### config.mk
export PLATFORM = asap7
export DESIGN_NAME = id_ex_stage
export DESIGN_NICKNAME = d
export VERILOG_FILES = /design/src/rtl/id_ex_stage.sv
export SDC_FILE = /design/constraint.sdc
export NUM_CORES = 1
export LEC_CHECK = 0
export BUFFER_PORTS_ARGS = -buffer_cell BUFx2_ASAP7_75t_R
export CAP_MARGIN = 20
export CORE_ASPECT_RATIO = 1.75
export CORE_MARGIN = 1
export CORE_UTILIZATION = 35
export CORNER = TC
export CTS_BUF_LIST = BUFx4_ASAP7_75t_R
export DETAILED_ROUTE_END_ITERATION = 6
export SLEW_MARGIN = 15
export SYNTH_ARGS = -nofsm -noshare
export SYNTH_HDL_FRONTEND = slang
export SYNTH_SLANG_ARGS = --single-unit
### constraint.sdc
# times in ps, capacitances in fF
create_clock -name clk -period 325 [get_ports clk]
set_clock_uncertainty 20 [all_clocks]
set_input_delay 16.25 -clock clk [delete_from_list [all_inputs] [get_ports clk]]
set_output_delay 16.25 -clock clk [all_outputs]
set_load 5 [all_outputs]
### src/rtl/id_ex_stage.sv
// ID/EX pipeline register with load-use hazard detection, flush squash and hold freeze.
// Optional perf counters (bubbles/flushes) enabled by defining ID_EX_PERF_CNT_EN.
module id_ex_stage #(
   parameter int DATA_W = 16,
   parameter int REG_AW = 3
) (
   input  logic              clk,
   input  logic              reset,
   input  logic              id_valid,
   input  logic              id_alu_src,
   input  logic              id_mem_to_reg,
   input  logic              id_reg_write,
   input  logic              id_mem_read,
   input  logic              id_mem_write,
   input  logic              id_for_loop,
   input  logic [2:0]        id_branch,
   input  logic [3:0]        id_alu_op,
   input  logic [REG_AW-1:0] id_rs,
   input  logic [REG_AW-1:0] id_rt,
   input  logic [REG_AW-1:0] id_dest,
   input  logic              id_rs_used,
   input  logic              id_rt_used,
   input  logic [DATA_W-1:0] id_rs_data,
   input  logic [DATA_W-1:0] id_rt_data,
   input  logic [DATA_W-1:0] id_imm,
   input  logic [DATA_W-1:0] id_pc1,
   input  logic              ex_flush,
   input  logic              ex_hold,
   output logic              stall_id,
   output logic              ex_valid,
   output logic              ex_alu_src,
   output logic              ex_mem_to_reg,
   output logic              ex_reg_write,
   output logic              ex_mem_read,
   output logic              ex_mem_write,
   output logic              ex_for_loop,
   output logic [2:0]        ex_branch,
   output logic [3:0]        ex_alu_op,
   output logic [REG_AW-1:0] ex_rs,
   output logic [REG_AW-1:0] ex_rt,
   output logic [REG_AW-1:0] ex_dest,
   output logic [DATA_W-1:0] ex_rs_data,
   output logic [DATA_W-1:0] ex_rt_data,
   output logic [DATA_W-1:0] ex_imm,
   output logic [DATA_W-1:0] ex_pc1
`ifdef ID_EX_PERF_CNT_EN
   ,
   output logic [15:0]       perf_bubbles,
   output logic [15:0]       perf_flushes
`endif
);

   localparam int CTRL_W = 13;

   logic [CTRL_W-1:0] id_ctrl, ctrl_d, ctrl_q;
   logic              valid_d, valid_q;
   logic [REG_AW-1:0] rs_d, rs_q, rt_d, rt_q, dest_d, dest_q;
   logic [DATA_W-1:0] rs_data_d, rs_data_q, rt_data_d, rt_data_q;
   logic [DATA_W-1:0] imm_d, imm_q, pc1_d, pc1_q;
   logic              hz, load_bubble, load_id;

   assign id_ctrl = {id_alu_src, id_mem_to_reg, id_reg_write, id_mem_read,
                     id_mem_write, id_for_loop, id_branch, id_alu_op};

   assign {ex_alu_src, ex_mem_to_reg, ex_reg_write, ex_mem_read,
           ex_mem_write, ex_for_loop, ex_branch, ex_alu_op} = ctrl_q;
   assign ex_valid   = valid_q;
   assign ex_rs      = rs_q;
   assign ex_rt      = rt_q;
   assign ex_dest    = dest_q;
   assign ex_rs_data = rs_data_q;
   assign ex_rt_data = rt_data_q;
   assign ex_imm     = imm_q;
   assign ex_pc1     = pc1_q;

   // r0 is compared like any other register; decode never forwards from it here.
   assign hz = id_valid & valid_q & ex_mem_read &
               ((id_rs_used & (id_rs == dest_q)) | (id_rt_used & (id_rt == dest_q)));

   assign stall_id    = (hz | ex_hold) & ~ex_flush;
   assign load_bubble = ex_flush | (~ex_hold & hz);
   assign load_id     = ~ex_flush & ~ex_hold & ~hz;

   always_comb begin
      valid_d   = valid_q;
      ctrl_d    = ctrl_q;
      rs_d      = rs_q;
      rt_d      = rt_q;
      dest_d    = dest_q;
      rs_data_d = rs_data_q;
      rt_data_d = rt_data_q;
      imm_d     = imm_q;
      pc1_d     = pc1_q;
      if (load_bubble) begin
         valid_d   = 1'b0;
         ctrl_d    = '0;
         rs_d      = '0;
         rt_d      = '0;
         dest_d    = '0;
         rs_data_d = '0;
         rt_data_d = '0;
         imm_d     = '0;
         pc1_d     = '0;
      end else if (load_id) begin
         valid_d   = id_valid;
         ctrl_d    = id_valid ? id_ctrl : '0;
         rs_d      = id_rs;
         rt_d      = id_rt;
         dest_d    = id_dest;
         rs_data_d = id_rs_data;
         rt_data_d = id_rt_data;
         imm_d     = id_imm;
         pc1_d     = id_pc1;
      end
   end

   always_ff @(posedge clk) begin
      if (reset) begin
         valid_q   <= 1'b0;
         ctrl_q    <= '0;
         rs_q      <= '0;
         rt_q      <= '0;
         dest_q    <= '0;
         rs_data_q <= '0;
         rt_data_q <= '0;
         imm_q     <= '0;
         pc1_q     <= '0;
      end else begin
         valid_q   <= valid_d;
         ctrl_q    <= ctrl_d;
         rs_q      <= rs_d;
         rt_q      <= rt_d;
         dest_q    <= dest_d;
         rs_data_q <= rs_data_d;
         rt_data_q <= rt_data_d;
         imm_q     <= imm_d;
         pc1_q     <= pc1_d;
      end
   end

`ifdef ID_EX_PERF_CNT_EN
   logic [15:0] bub_cnt_q, flush_cnt_q;

   // Bubble count only when the hazard itself won; hold-frozen cycles are not bubbles.
   always_ff @(posedge clk) begin
      if (reset) begin
         bub_cnt_q   <= '0;
         flush_cnt_q <= '0;
      end else begin
         if (~ex_flush & ~ex_hold & hz & (bub_cnt_q != 16'hFFFF))
            bub_cnt_q <= bub_cnt_q + 16'd1;
         if (ex_flush & (flush_cnt_q != 16'hFFFF))
            flush_cnt_q <= flush_cnt_q + 16'd1;
      end
   end

   assign perf_bubbles = bub_cnt_q;
   assign perf_flushes = flush_cnt_q;
`endif

endmodule

# Yosys cells after proc, flatten, opt, wreduce, memory -nomap -nowiden
# Cells that the tools add are included.
word_totals:
  reg_bits: 87
  latchBits: 0
  ram_bits: 0
  romBits: 0
  inputBits: 93
  out_inout_bits: 88
  wordCells: 28
  n_memories: 0
op_classes:
  add_sub_neg: 0
  multipliers: 0
  n_div: 0
  order_cmp: 0
  eq_ne: 2
  n_shift: 0
  n_mux: 1
  bitwise_logic: 15
  n_reduce_logical: 1
ops:
  columns: ["operator", "count"]
  rows:
  - ["two-way mux 13 bit", 1]
  - ["AND 1 bit", 9]
  - ["== test 3 bit", 2]
  - ["NOT 1 bit", 3]
  - ["OR 1 bit", 3]
  - ["OR reduction 2 bit", 1]

# Depth between registers and ports, before layout
# Gate-level depths: netlist of run 1.
depth:
  word_depth: 7
  depth_mapped: 8
  mapped_depth_nobuf: 5

# Least setup slack after synthesis of run 1
# No wires, ideal clock.
synth_timing:
  kind: "register to register"
  from: "register dest_q[0], in the netlist ex_dest[0]"
  to: "register imm_q[10], in the netlist ex_imm[10]"
  setup_ps: 20.8
  t_arrival_ps: 250.8
  slack_ps: 33.3
  stages_incl_launch_ff: 9
  path_buffers: 3
  path_cell_list: "DFFHQNx1 -> XOR2x2 -> AND4x1 -> OA211x2 -> BUFx6f -> BUFx6f -> BUFx3 -> OR3x1 -> OAI21x1"
synth_via:
  elab_chain_len: 7
  word_cells_on_any_way: 11
  classes_between: "eq/ne: 2; bitwise: 8; reduce/logical: 1"
synth_rtl:
  columns: ["item", "line_no", "source"]
  rows:
  - ["start: declaration", "57", "logic [REG_AW-1:0] rs_d, rs_q, rt_d, rt_q, dest_d, dest_q;"]
  - ["start signal: assignment", "133", "dest_q <= dest_d;"]
  - ["== test 3 bit", "78", "((id_rs_used & (id_rs == dest_q)) | (id_rt_used & (id_rt == dest_q)));"]
  - ["AND 1 bit", "78", null]
  - ["OR 1 bit (*)", "78", null]
  - ["AND 1 bit (*)", "77", "assign hz = id_valid & valid_q & ex_mem_read &"]
  - ["AND 1 bit", "81", "assign load_bubble = ex_flush | (~ex_hold & hz);"]
  - ["OR 1 bit", "81", null]
  - ["OR reduction 2 bit (no line)", null, null]
  - ["end signal: assignment", "136", "imm_q <= imm_d;"]
  - ["end: declaration", "59", "logic [DATA_W-1:0] imm_d, imm_q, pc1_d, pc1_q;"]
# Every way passes the cells marked *; elsewhere a longest branch is shown, timed or not.
# A chain may end at the register's enable or synchronous reset.

# Final worst setup path of run 1
layout_timing:
  from: "register dest_q[2], in the netlist ex_dest[2]"
  to: "output port stall_id"
layout_via:
  elab_chain_len: 6
  word_cells_on_any_way: 8
  classes_between: "eq/ne: 2; bitwise: 6"
layout_rtl:
  columns: ["item", "line_no", "source"]
  rows:
  - ["== test 3 bit", "78", null]
  - ["AND 1 bit", "78", null]
  - ["OR 1 bit (*)", "78", null]
  - ["AND 1 bit (*)", "77", null]
  - ["OR 1 bit (*)", "80", "assign stall_id = (hz | ex_hold) & ~ex_flush;"]
  - ["AND 1 bit (*)", "80", null]
  - ["end: declaration", "29", "output logic stall_id,"]
# Marked as above.

==> results of run 1 <==
==> synthesized netlist by cell type <==
master	count	area, µm²
AND3x1	2	0.175
AND4x1	2	0.204
AO21x1	1	0.0875
BUFx12f	1	0.262
BUFx2	44	3.21
BUFx3	8	0.700
BUFx6f	6	0.875
DFFHQNx1	87	25.4
INVx1	162	7.09
NAND2x1	13	1.14
NOR2x1	1	0.0875
OA211x2	1	0.117
OA21x2	2	0.204
OAI21x1	86	10.0
OR2x2	1	0.0875
OR3x1	88	7.70
OR4x1	86	8.78
XOR2x2	6	0.962
==> worst min-delay path, stage by stage <==
cell and delay (ps):
BUFx2 15, BUFx2 20, BUFx2 19, INVx1 7, OR3x1 15, OAI21x1 9
==> flip-flops by register name (all words and copies together), names as in the netlist <==
register / cells
ex_rt_data: 16
ex_dest: 3
ex_rs_data: 16
ex_rs: 3
ctrl_q: 13
ex_imm: 16
ex_pc1: 16
ex_rt: 3
ex_valid: 1
==> layout make-up <==
class                           count  area (µm²)
Fill cell                        1011        87.3
Timing Repair Buffer              448        33.6
Multi-Input combinational cell    289        29.6
Sequential cell                    87        25.4
Inverter                          162        7.10
Tap cell                          134        3.91
Clock buffer                        9       0.919
Clock inverter                      7       0.802
==> worst max-delay path by stage <==
stage | from | cells after the start | end | slack, ps
final | ex_dest[2]$_SDFFE_PP0P_ | 5 | stall_id | 12
after global routing | ex_dest[1]$_SDFFE_PP0P_ | 5 | stall_id | -0.2
after CTS | ex_dest[2]$_SDFFE_PP0P_ | 5 | stall_id | 6
after detailed placement | ex_dest[2]$_SDFFE_PP0P_ | 6 | ex_imm[5]$_SDFFE_PP0P_ | 26
after global placement | ex_dest[0]$_SDFFE_PP0P_ | 6 | ex_imm[6]$_SDFFE_PP0P_ | 31
after floorplan | ex_dest[0]$_SDFFE_PP0P_ | 8 | ex_imm[10]$_SDFFE_PP0P_ | 33
==> cells by family (layout without fill, tap and decap cells) <==
kind of cell	count (synthesis)	count (layout)	share of synthesized area [%]
simple gates	193	193	27.1
compound gates	90	90	15.6
flops	87	87	37.8
xor+xnor	6	6	1.43
buf+inv	221	626	18.1
==> metal layers <==
metal | vias up | share of wire [%] | GRT usage (%)
M6 | 0 | 0 | 0
M4 | 99 | 9.5 | 3.25
M5 | 0 | 4.4 | 3.05
M3 | 388 | 53 | 18.6
M2 | 3306 | 33 | 16.6
M1 | 2730 | - | -
M7 | - | 0 | 0
==> power by group through the flow <==
stage	logic [µW]	registers, µW	clock network (µW)
floorplan	76.7	340	0
global placement	106	340	0
detailed placement	107	340	0
CTS	142	326	179
global route	166	327	188
finish	158	326	177
==> stage by stage <==
| step | area (µm²) | cells | hold WS (ps) | util, % | TNS (ps) |
|---|---|---|---|---|---|
| detailed placement | 80.8 | 863 | 31.3 | 42.9 | 0 |
| floorplan | 67.1 | 597 | 12.8 | - | 0 |
| finish | 101 | 1136 | 0.841 | 53.7 | 0 |
| global placement | 80.8 | 863 | 31.1 | 42.9 | 0 |
| CTS | 95.4 | 1056 | -40.6 | 50.6 | 0 |
| global route | 101 | 1136 | -1.41 | 53.7 | -0.162 |
==> repair_timing <==
| item | CTS | global route |
|---|---|---|
| endpoints found under the hold margin | 87 | 28 |
| setup endpoints to repair | 0 | 1 |
| setup buffers | 0 | 0 |
| resized for setup | 0 | 1 |
| hold buffers | 177 | 80 |
==> metrics, run 1 <==
yosys warns=1; Post-Synthesis Cell Area=~67 µm²; worst slack, placed=26.3 ps; Rows=between 60 and 70; M4 wire len=roughly 170 µm; commonest non-fill, non-tap cell in the layout=BUFx2; Post-DP HPWL=approximately 1.2 mm; starting density of the core=between 30% and 40%; # diodes=0; sw power=around 200 µW; Most Frequent Cell on Critical Path=OA21x2; worst hold path class=primary input to flip-flop; IO Pins=~180; post-route ant nets=0; GPL Wtd Cong=about 0.52; Reg-to-Reg End=ex_imm[5]$_SDFFE_PP0P_; Clock Latency Late Sink=64 ps; M2 WL=593 µm; Die W=about 12 µm; Sw Share=about 30%; core area=~190 µm²; Hold EP=ex_rt[0]$_SDFFE_PP0P_; # DRC=0; minimum clock period=between 300 and 400 ps; Worst VDD drop=around 2400 µV; reg2reg setup slack=between 10 and 15 ps; total track usage=between 8 and 9%; Setup crit end kind=output pin; # setup viols final=0; hold path startpoint=id_rt[0]; Worst path max stage delay=~69 ps; first-pass GRT wire length=about 2.8 mm; syn nets=690; router iterations before antenna repair=3; H-tree levels=3; Synth Instances=597; clock share of power=~27%; port bufs=180; most frequent cells in the layout=BUFx2 (436), INVx1 (161), OR3x1 (88); Arrival @ worst endpoint=277 ps; status=complete, no violations; overflow left after global routing=0; Avg WL per Cell=around 1.6 µm; synth unique cells=18; vias per cell=5.74; M3 Wirelength=roughly 960 µm; clk slew on worst S/H paths=approximately 27 ps; Die H=around 20 µm; combinational share of power=23.9%; Max Root-Sink Buffers=2; cts bufs inserted=9; Int Power=roughly 460 µW; Design Power=between 600 and 700 µW; Vias=roughly 6.5k; Max Slew Vio Count=0; Flop pwr share=between 40 and 50%; Sink Count=slightly below 90; Fin. Hold Viols=0; Peak Freq=~3.2 GHz; syn_area_per_cell=roughly 0.11 µm²; vias in the first global route=roughly 6.5k; share of layout cells above drive strength 1=approximately 47%; slowest CP cell=DFFHQNx1; #FFs+latches synth=87; Worst-Margin Slew=about 240 ps; reg2reg start=ex_dest[2]$_SDFFE_PP0P_; crit path kind=flip-flop to output pin; Worst Setup Start Kind=flip-flop; Reg2Reg Depth=6; WL final=roughly 1.8 mm; CTS root buffer=BUFx4; worst path bufs/invs=1; critical-path maximum fanout=4; CTS tree=done; leakage=0.0921 µW; Worst Setup Slack, final=roughly 12 ps; largest net degree at the start of global routing=88; die area=around 250 µm²; max_slew headroom=roughly a quarter; register area share after synthesis=between 30% and 40%; CP cell instances=XOR2x2, AND4x1, OA21x2, OA21x2, BUFx3; fraction of the cycle the final worst path needs=between 90% and 100%; Required @ worst endpoint=289 ps; hold depth=6; number of max-cap violations=0; area delta synth->final=51.0%; initial DRC count=~110; Pwr Density=6530 mW/mm²; critical path's top delay family=flip-flops; Final #Nets=1090
Power figures use the tool's default switching activity.
==> inputs of run 2 (changes only) <==
- ABC_AREA: not set -> 1
- SKIP_LAST_GASP: not set -> 1
==> run 2 against run 1 <==
The flow now finishes with violations (negative setup slack). Via count rose by 0.18%. Sequential power barely moved. Critical path depth rose by 7. Die area rose by 7.5%. Register-to-register slack got worse by 30 ps. Worst setup slack got worse by 28 ps. Sequential share of layout area fell by 2.9 points. Total power rose by 5.5%. Hold slack improved by 3.6 ps.
==> metrics, run 2 <==
setup TNS=-569 ps (-569 ps); Post-Synthesis Cell Area=72.9 µm² (+8.7%); Reg-to-Reg End=ex_imm[0]$_SDFFE_PP0P_; Worst Setup Start Kind=flip-flop; clk slew on worst S/H paths=26 ps (about the same); Die H=21.1 µm (+3.8%); initial DRC count=52 (-51%); CP startpoint=ex_dest[1]$_SDFFE_PP0P_; total track usage=8.51% (-0.066 points); fraction of the cycle the final worst path needs=105% (+8.6 points); Reg2Reg Depth=12 (+6); die area=272 µm² (+7.5%); register area share after synthesis=34.8% (-3.0 points); critical-path maximum fanout=6 (+2); minimum clock period=341 ps (+28.0 ps); Worst-Margin Slew=202 ps (-36.6 ps); WL final=2.00 mm (+11%); cts bufs inserted=9 (unchanged); yosys warns=1 (unchanged); IO Pins=181 (unchanged); Post-DP HPWL=1.30 mm (+11%); Final #Nets=1090 (unchanged); starting density of the core=35.5% (-0.051 points); CP cell instances=BUFx3, BUFx3, XOR2x2, NAND2x1, NOR2x1, NOR2x1, NOR2x1, AOI21x1, INVx3, BUFx6f, BUFx12f, AOI21x1; max_slew headroom=37.0% (+11 points); Synth area leader=DFFHQNx1; Avg WL per Cell=1.76 µm (+11%); Sink Count=87 (unchanged); router iterations before antenna repair=6 (+3); slowest CP cell=DFFHQNx1; critical path depth=12 (+7); placed insts=838 (-2.9%); CTS root buffer=BUFx4; post-route ant nets=0 (unchanged); Max Slew Vio Count=0 (unchanged); syn_area_per_cell=0.135 µm² (+20%); failing checks=negative setup slack; RSZ-0062 raised after global routing=true; largest cells by area after synthesis=DFFHQNx1 (35%), NAND3x1 (19%), AOI21x1 (14%); Worst VDD drop=3290 µV (+35%); Setup crit end kind=flip-flop; leakage=0.101 µW (+9.6%); async set-reset flop share out of synthesis=0% (unchanged); Fin. Hold Viols=0 (unchanged); Clock Latency Late Sink=66 ps (+2 ps); Pwr Density=6110 mW/mm² (-6.5%); Peak Freq=2.93 GHz (-8.2%); vias in the first global route=6323 (-2.0%); largest net degree at the start of global routing=48 (-45%); critical path endpoint=ex_imm[0]$_SDFFE_PP0P_; area delta synth->final=56.9%; core area=205 µm² (+8.8%); port bufs=180 (unchanged); crit path kind=flip-flop to flip-flop; Worst Setup Slack, final=-16.2 ps (-28.0 ps); most frequent cells in the layout=BUFx2 (442), INVx1 (92), AOI21x1 (87), DFFHQNx1 (87), OAI21x1 (86); syn nets=632 (-8.4%); fin cells=1139 (+0.26%); Worst path max stage delay=57 ps (-12 ps); ys flop type=DFFHQNx1; # diodes=0 (unchanged); overflow left after global routing=0 (unchanged); area share of the largest cell type after synthesis=34.8% (-3.0 points); Sw Share=30.7% (+0.91 points); Rows=70 (+4.5%); first-pass GRT wire length=2.95 mm (+4.1%); sw power=214 µW (+8.7%); status=finished, violations left; commonest non-fill, non-tap cell in the layout=BUFx2; GPL Wtd Cong=0.538 (+2.8%); register area=25.4 µm² (unchanged); combinational share of power=30.2% (+6.3 points); # DRC=0 (unchanged); Vias=6535 (+0.18%); clock share of power=23.2% (-3.6 points); share of layout cells above drive strength 1=53.8% (+6.3 points); most common cell in the netlist=INVx1; synth unique cells=19 (+1); # setup viols final=74 (+74); Max Root-Sink Buffers=2 (unchanged); Die W=12.9 µm (+3.6%); Arrival @ worst endpoint=374 ps (+97 ps); Synth Instances=539 (-9.7%); Commonest cells post-synth=INVx1 (93), AOI21x1 (87), DFFHQNx1 (87), OAI21x1 (86), NAND3x1 (85); Flop pwr share=46.6% (-2.7 points); vias per cell=5.74 (about the same); critical path's top delay family=buffers and inverters; fillers=1030 (+1.9%); CTS tree=done; number of max-cap violations=0 (unchanged); Int Power=484 µW (+4.1%); #FFs+latches synth=87 (unchanged); reg2reg setup slack=-16 ps (-30 ps); worst hold path class=primary input to flip-flop; Most Frequent Cell on Critical Path=NOR2x1; worst path bufs/invs=5 (+4); Required @ worst endpoint=358 ps (+69 ps); combined area of the multi-input logic cells=39.3 µm² (+33%); reg2reg start=ex_dest[1]$_SDFFE_PP0P_; H-tree levels=3 (unchanged)
==> run 2: per-stage QoR <==
step / total power [µW] / instance area, µm² / hold WS, ps / setup slack, ps / utilization [%]
floorplan: 438 / 72.9 / 7.46 / 18.3 / -
global placement: 483 / 89.9 / 26.6 / 9.69 / 43.8
detailed placement: 484 / 89.9 / 26.9 / 6.42 / 43.8
CTS: 673 / 105 / -30.0 / -16.5 / 51.1
global route: 720 / 114 / -0.0195 / -29.0 / 55.7
finish: 698 / 114 / 4.44 / -16.2 / 55.7
==> run 2: repair_timing <==
action,in CTS,in global routing
endpoints found under the hold margin,87,71
pin swaps,6,3
hold buffers,174,90
cloned,1,7
setup endpoints to repair,1,87
setup buffers,7,9
gates resized for setup,4,22
==> run 2: final cells by class <==
cell class	instances	area share (%)
repair buffers	493	35.0
multi-input cells	310	34.4
flip-flops and latches	87	22.2
inverters	94	3.67
well taps	140	3.57
clock buffers	10	0.893
clock inverters	3	0.166
repair inverters	2	0.115
==> run 2: metal layers <==
layer	part of all wire (%)	track usage, %	routed length, µm
M2	33	15.5	658
M7	0	0	0
M3	55	18.8	1090
M6	0	0	0
M4	7.4	3.02	149
M5	5.1	3.87	103
==> run 2: kinds of logic after synthesis <==
logic type / share of synthesized area (%)
buffers and inverters: 11.3
flip-flops: 34.8
AND/OR/NAND/NOR: 23.3
XOR/XNOR: 2.64
AO/OA/AOI/OAI: 28.0
==> run 2: how the worst min path moves through the flow <==
stage / startpoint / endpoint / depth (start not counted)
floorplan: id_imm[15] / ex_imm[15]$_SDFFE_PP0P_ / 2
global route: id_rs_data[5] / ex_rs_data[5]$_SDFFE_PP0P_ / 6
finish: id_pc1[6] / ex_pc1[6]$_SDFFE_PP0P_ / 6
global placement: id_pc1[0] / ex_pc1[0]$_SDFFE_PP0P_ / 3
CTS: id_alu_op[0] / ctrl_q[0]$_SDFFE_PP0P_ / 4
detailed placement: id_rt_data[12] / ex_rt_data[12]$_SDFFE_PP0P_ / 3
==> run 2: worst reg2reg max path: cells and delay by family (launching register included) <==
family | cells | stage delay (ps)
compound gates | 2 | 53
xor+xnor | 1 | 27
buf+inv | 5 | 112
flops | 1 | 57
simple gates | 4 | 59
==> run 2: power groups by stage <==
stage               Clock, µW  Combinational [µW]  Sequential [µW]
floorplan                   0                99.3              339
global placement            0                 143              339
detailed placement          0                 144              339
CTS                       165                 182              326
global route              176                 219              326
finish                    162                 211              325
==> inputs of run 3 (changes only) <==
- CORE_UTILIZATION: 35 -> 25
==> run 3 against run 2 <==
The flow still finishes with violations (negative setup slack). Hold slack better by 1.1 ps. Final cell count grew 7.5%. Clock power grew 12%. Non-clock buffer count increased by 58. Maximum frequency up 1.1%. Critical path type is now flip-flop to output pin. Critical endpoint is now stall_id. Largest power group unchanged. Highest routed layer unchanged.
==> metrics, run 3 (synthesis results as in run 2) <==
status=finished, violations left; failing checks=negative setup slack; fraction of the cycle the final worst path needs=104% (-1.1 points); core area=288 µm² (+40%); worst slack, placed=9.10 ps (+2.69 ps); Setup crit end kind=output pin; # DRC=0 (unchanged); cts bufs inserted=9 (unchanged); reg2reg setup slack=-12 ps (+4 ps); first-pass GRT wire length=3.01 mm (+2.0%); reg2reg start=ex_dest[1]$_SDFFE_PP0P_; minimum clock period=338 ps (-3.72 ps); router iterations before antenna repair=4 (-2); Reg2Reg Depth=11 (-1); area delta synth->final=62.5%; leakage=0.102 µW (+1.0%); share of layout cells above drive strength 1=56.3% (+2.6 points); critical path endpoint=stall_id; starting density of the core=25.3% (-10 points); CTS tree=done; Reg-to-Reg End=ex_pc1[11]$_SDFFE_PP0P_; Worst Setup Start Kind=flip-flop; H-tree levels=3 (unchanged); WL final=2.16 mm (+8.0%); port bufs=180 (unchanged); Pwr Density=6140 mW/mm² (+0.60%); final hold slack=5.53 ps (+1.09 ps); max_slew headroom=26.4% (-11 points); commonest non-fill, non-tap cell in the layout=BUFx2; Max Root-Sink Buffers=2 (unchanged); total track usage=6.52% (-2.0 points); Worst VDD drop=1980 µV (-40%); Arrival @ worst endpoint=301 ps (-73 ps); die area=366 µm² (+35%); critical-path maximum fanout=2 (-4); Avg WL per Cell=1.77 µm (+0.54%); Worst Setup Slack, final=-12.5 ps (+3.72 ps); initial DRC count=132 (+150%); worst hold path class=primary input to flip-flop; Sink Count=87 (unchanged); Worst-Margin Slew=235 ps (+33.9 ps); post-route ant nets=0 (unchanged); crit path kind=flip-flop to output pin; # diodes=0 (unchanged); overflow left after global routing=0 (unchanged); final core occ=41.1% (-15 points); CP startpoint=ex_dest[1]$_SDFFE_PP0P_; GPL Wtd Cong=0.542 (+0.69%); IO Pins=181 (unchanged); most frequent cells in the layout=BUFx2 (500), INVx1 (92), AOI21x1 (87), DFFHQNx1 (87), OAI21x1 (86); CTS root buffer=BUFx4; Max Slew Vio Count=0 (unchanged); Die W=14.9 µm (+15%); Peak Freq=2.96 GHz (+1.1%); Die H=24.6 µm (+17%); largest net degree at the start of global routing=58 (+21%); clk slew on worst S/H paths=30 ps (+4 ps); RSZ-0062 raised after global routing=true; Required @ worst endpoint=289 ps (-69 ps); Clock Latency Late Sink=69 ps (+2 ps); number of max-cap violations=0 (unchanged); Vias=6816 (+4.3%); Rows=83 (+19%); vias in the first global route=6150 (-2.7%); Post-DP HPWL=1.37 mm (+5.2%); vias per cell=5.57 (-2.9%); Final #Nets=1146 (+5.1%); # setup viols final=76 (+2.7%); Fin. Hold Viols=0 (unchanged)
run 3: area by class of cell:
class	count	area, µm²
multi-input combinational	310	39.3
clock buffer	10	1.02
tap	166	4.84
clock inverter	6	0.452
inverter	94	4.20
timing repair buffer	551	43.2
fill	1245	170
sequential	87	25.4
run 3: layer usage:
| metal | vias to the layer above | GRT usage, % | wire [µm] |
|---|---|---|---|
| M3 | 372 | 14.9 | 1180 |
| M1 | 2768 | - | - |
| M4 | 118 | 2.51 | 170 |
| M5 | 0 | 3.25 | 123 |
| M2 | 3558 | 10.9 | 694 |
| M6 | 0 | 0 | 0 |
| M7 | - | 0 | 0 |
run 3: power breakdown:
group | total (µW) | switching, µW | leakage [µW] | internal [µW]
Combinational | 220 | 112 | 0.0812 | 108
Sequential | 325 | 2.13 | 0.0192 | 323
Clock | 182 | 119 | 0.00168 | 62.9
Total | 727 | 233 | 0.102 | 494
run 3: how the worst min path moves through the flow:
| stage | startpoint | endpoint | cells after the start |
|---|---|---|---|
| 2_1_floorplan | id_imm[15] | ex_imm[15]$_SDFFE_PP0P_ | 2 |
| 6_report | id_imm[11] | ex_imm[11]$_SDFFE_PP0P_ | 6 |
| 5_1_grt | id_rt_data[0] | ex_rt_data[0]$_SDFFE_PP0P_ | 6 |
| 4_1_cts | id_alu_op[3] | ctrl_q[3]$_SDFFE_PP0P_ | 4 |
| 3_5_place_dp | id_pc1[8] | ex_pc1[8]$_SDFFE_PP0P_ | 3 |
| 3_3_place_gp | id_pc1[7] | ex_pc1[7]$_SDFFE_PP0P_ | 3 |
run 3: stage by stage:
| stage | total power [µW] | setup TNS [ps] | area (µm²) | cells |
|---|---|---|---|---|
| 2_1_floorplan | 438 | 0 | 72.9 | 539 |
| 3_3_place_gp | 488 | 0 | 91.9 | 874 |
| 3_5_place_dp | 489 | 0 | 91.9 | 874 |
| 4_1_cts | 701 | -288 | 107 | 1075 |
| 5_1_grt | 752 | -1635 | 118 | 1224 |
| 6_report | 727 | -412 | 118 | 1224 |
run 3: what timing repair did:
action | CTS | global route
endpoints found under the hold margin | 87 | 76
setup buffers | 5 | 5
gates cloned | 0 | 2
pin swaps | 5 | 2
hold buffers | 180 | 142
resized for setup | 4 | 5
endpoints found under the setup margin | 1 | 87
run 3: worst max-delay path, cell delays in order, from the launching register on:
cell and delay (ps):
DFFHQNx1 60, BUFx3 25, XNOR2x2 29, NOR2x1 12, NAND2x1 13, NAND2x1 12
AOI21x1 18, BUFx6f 22, NOR2x2 10, BUFx6f 29
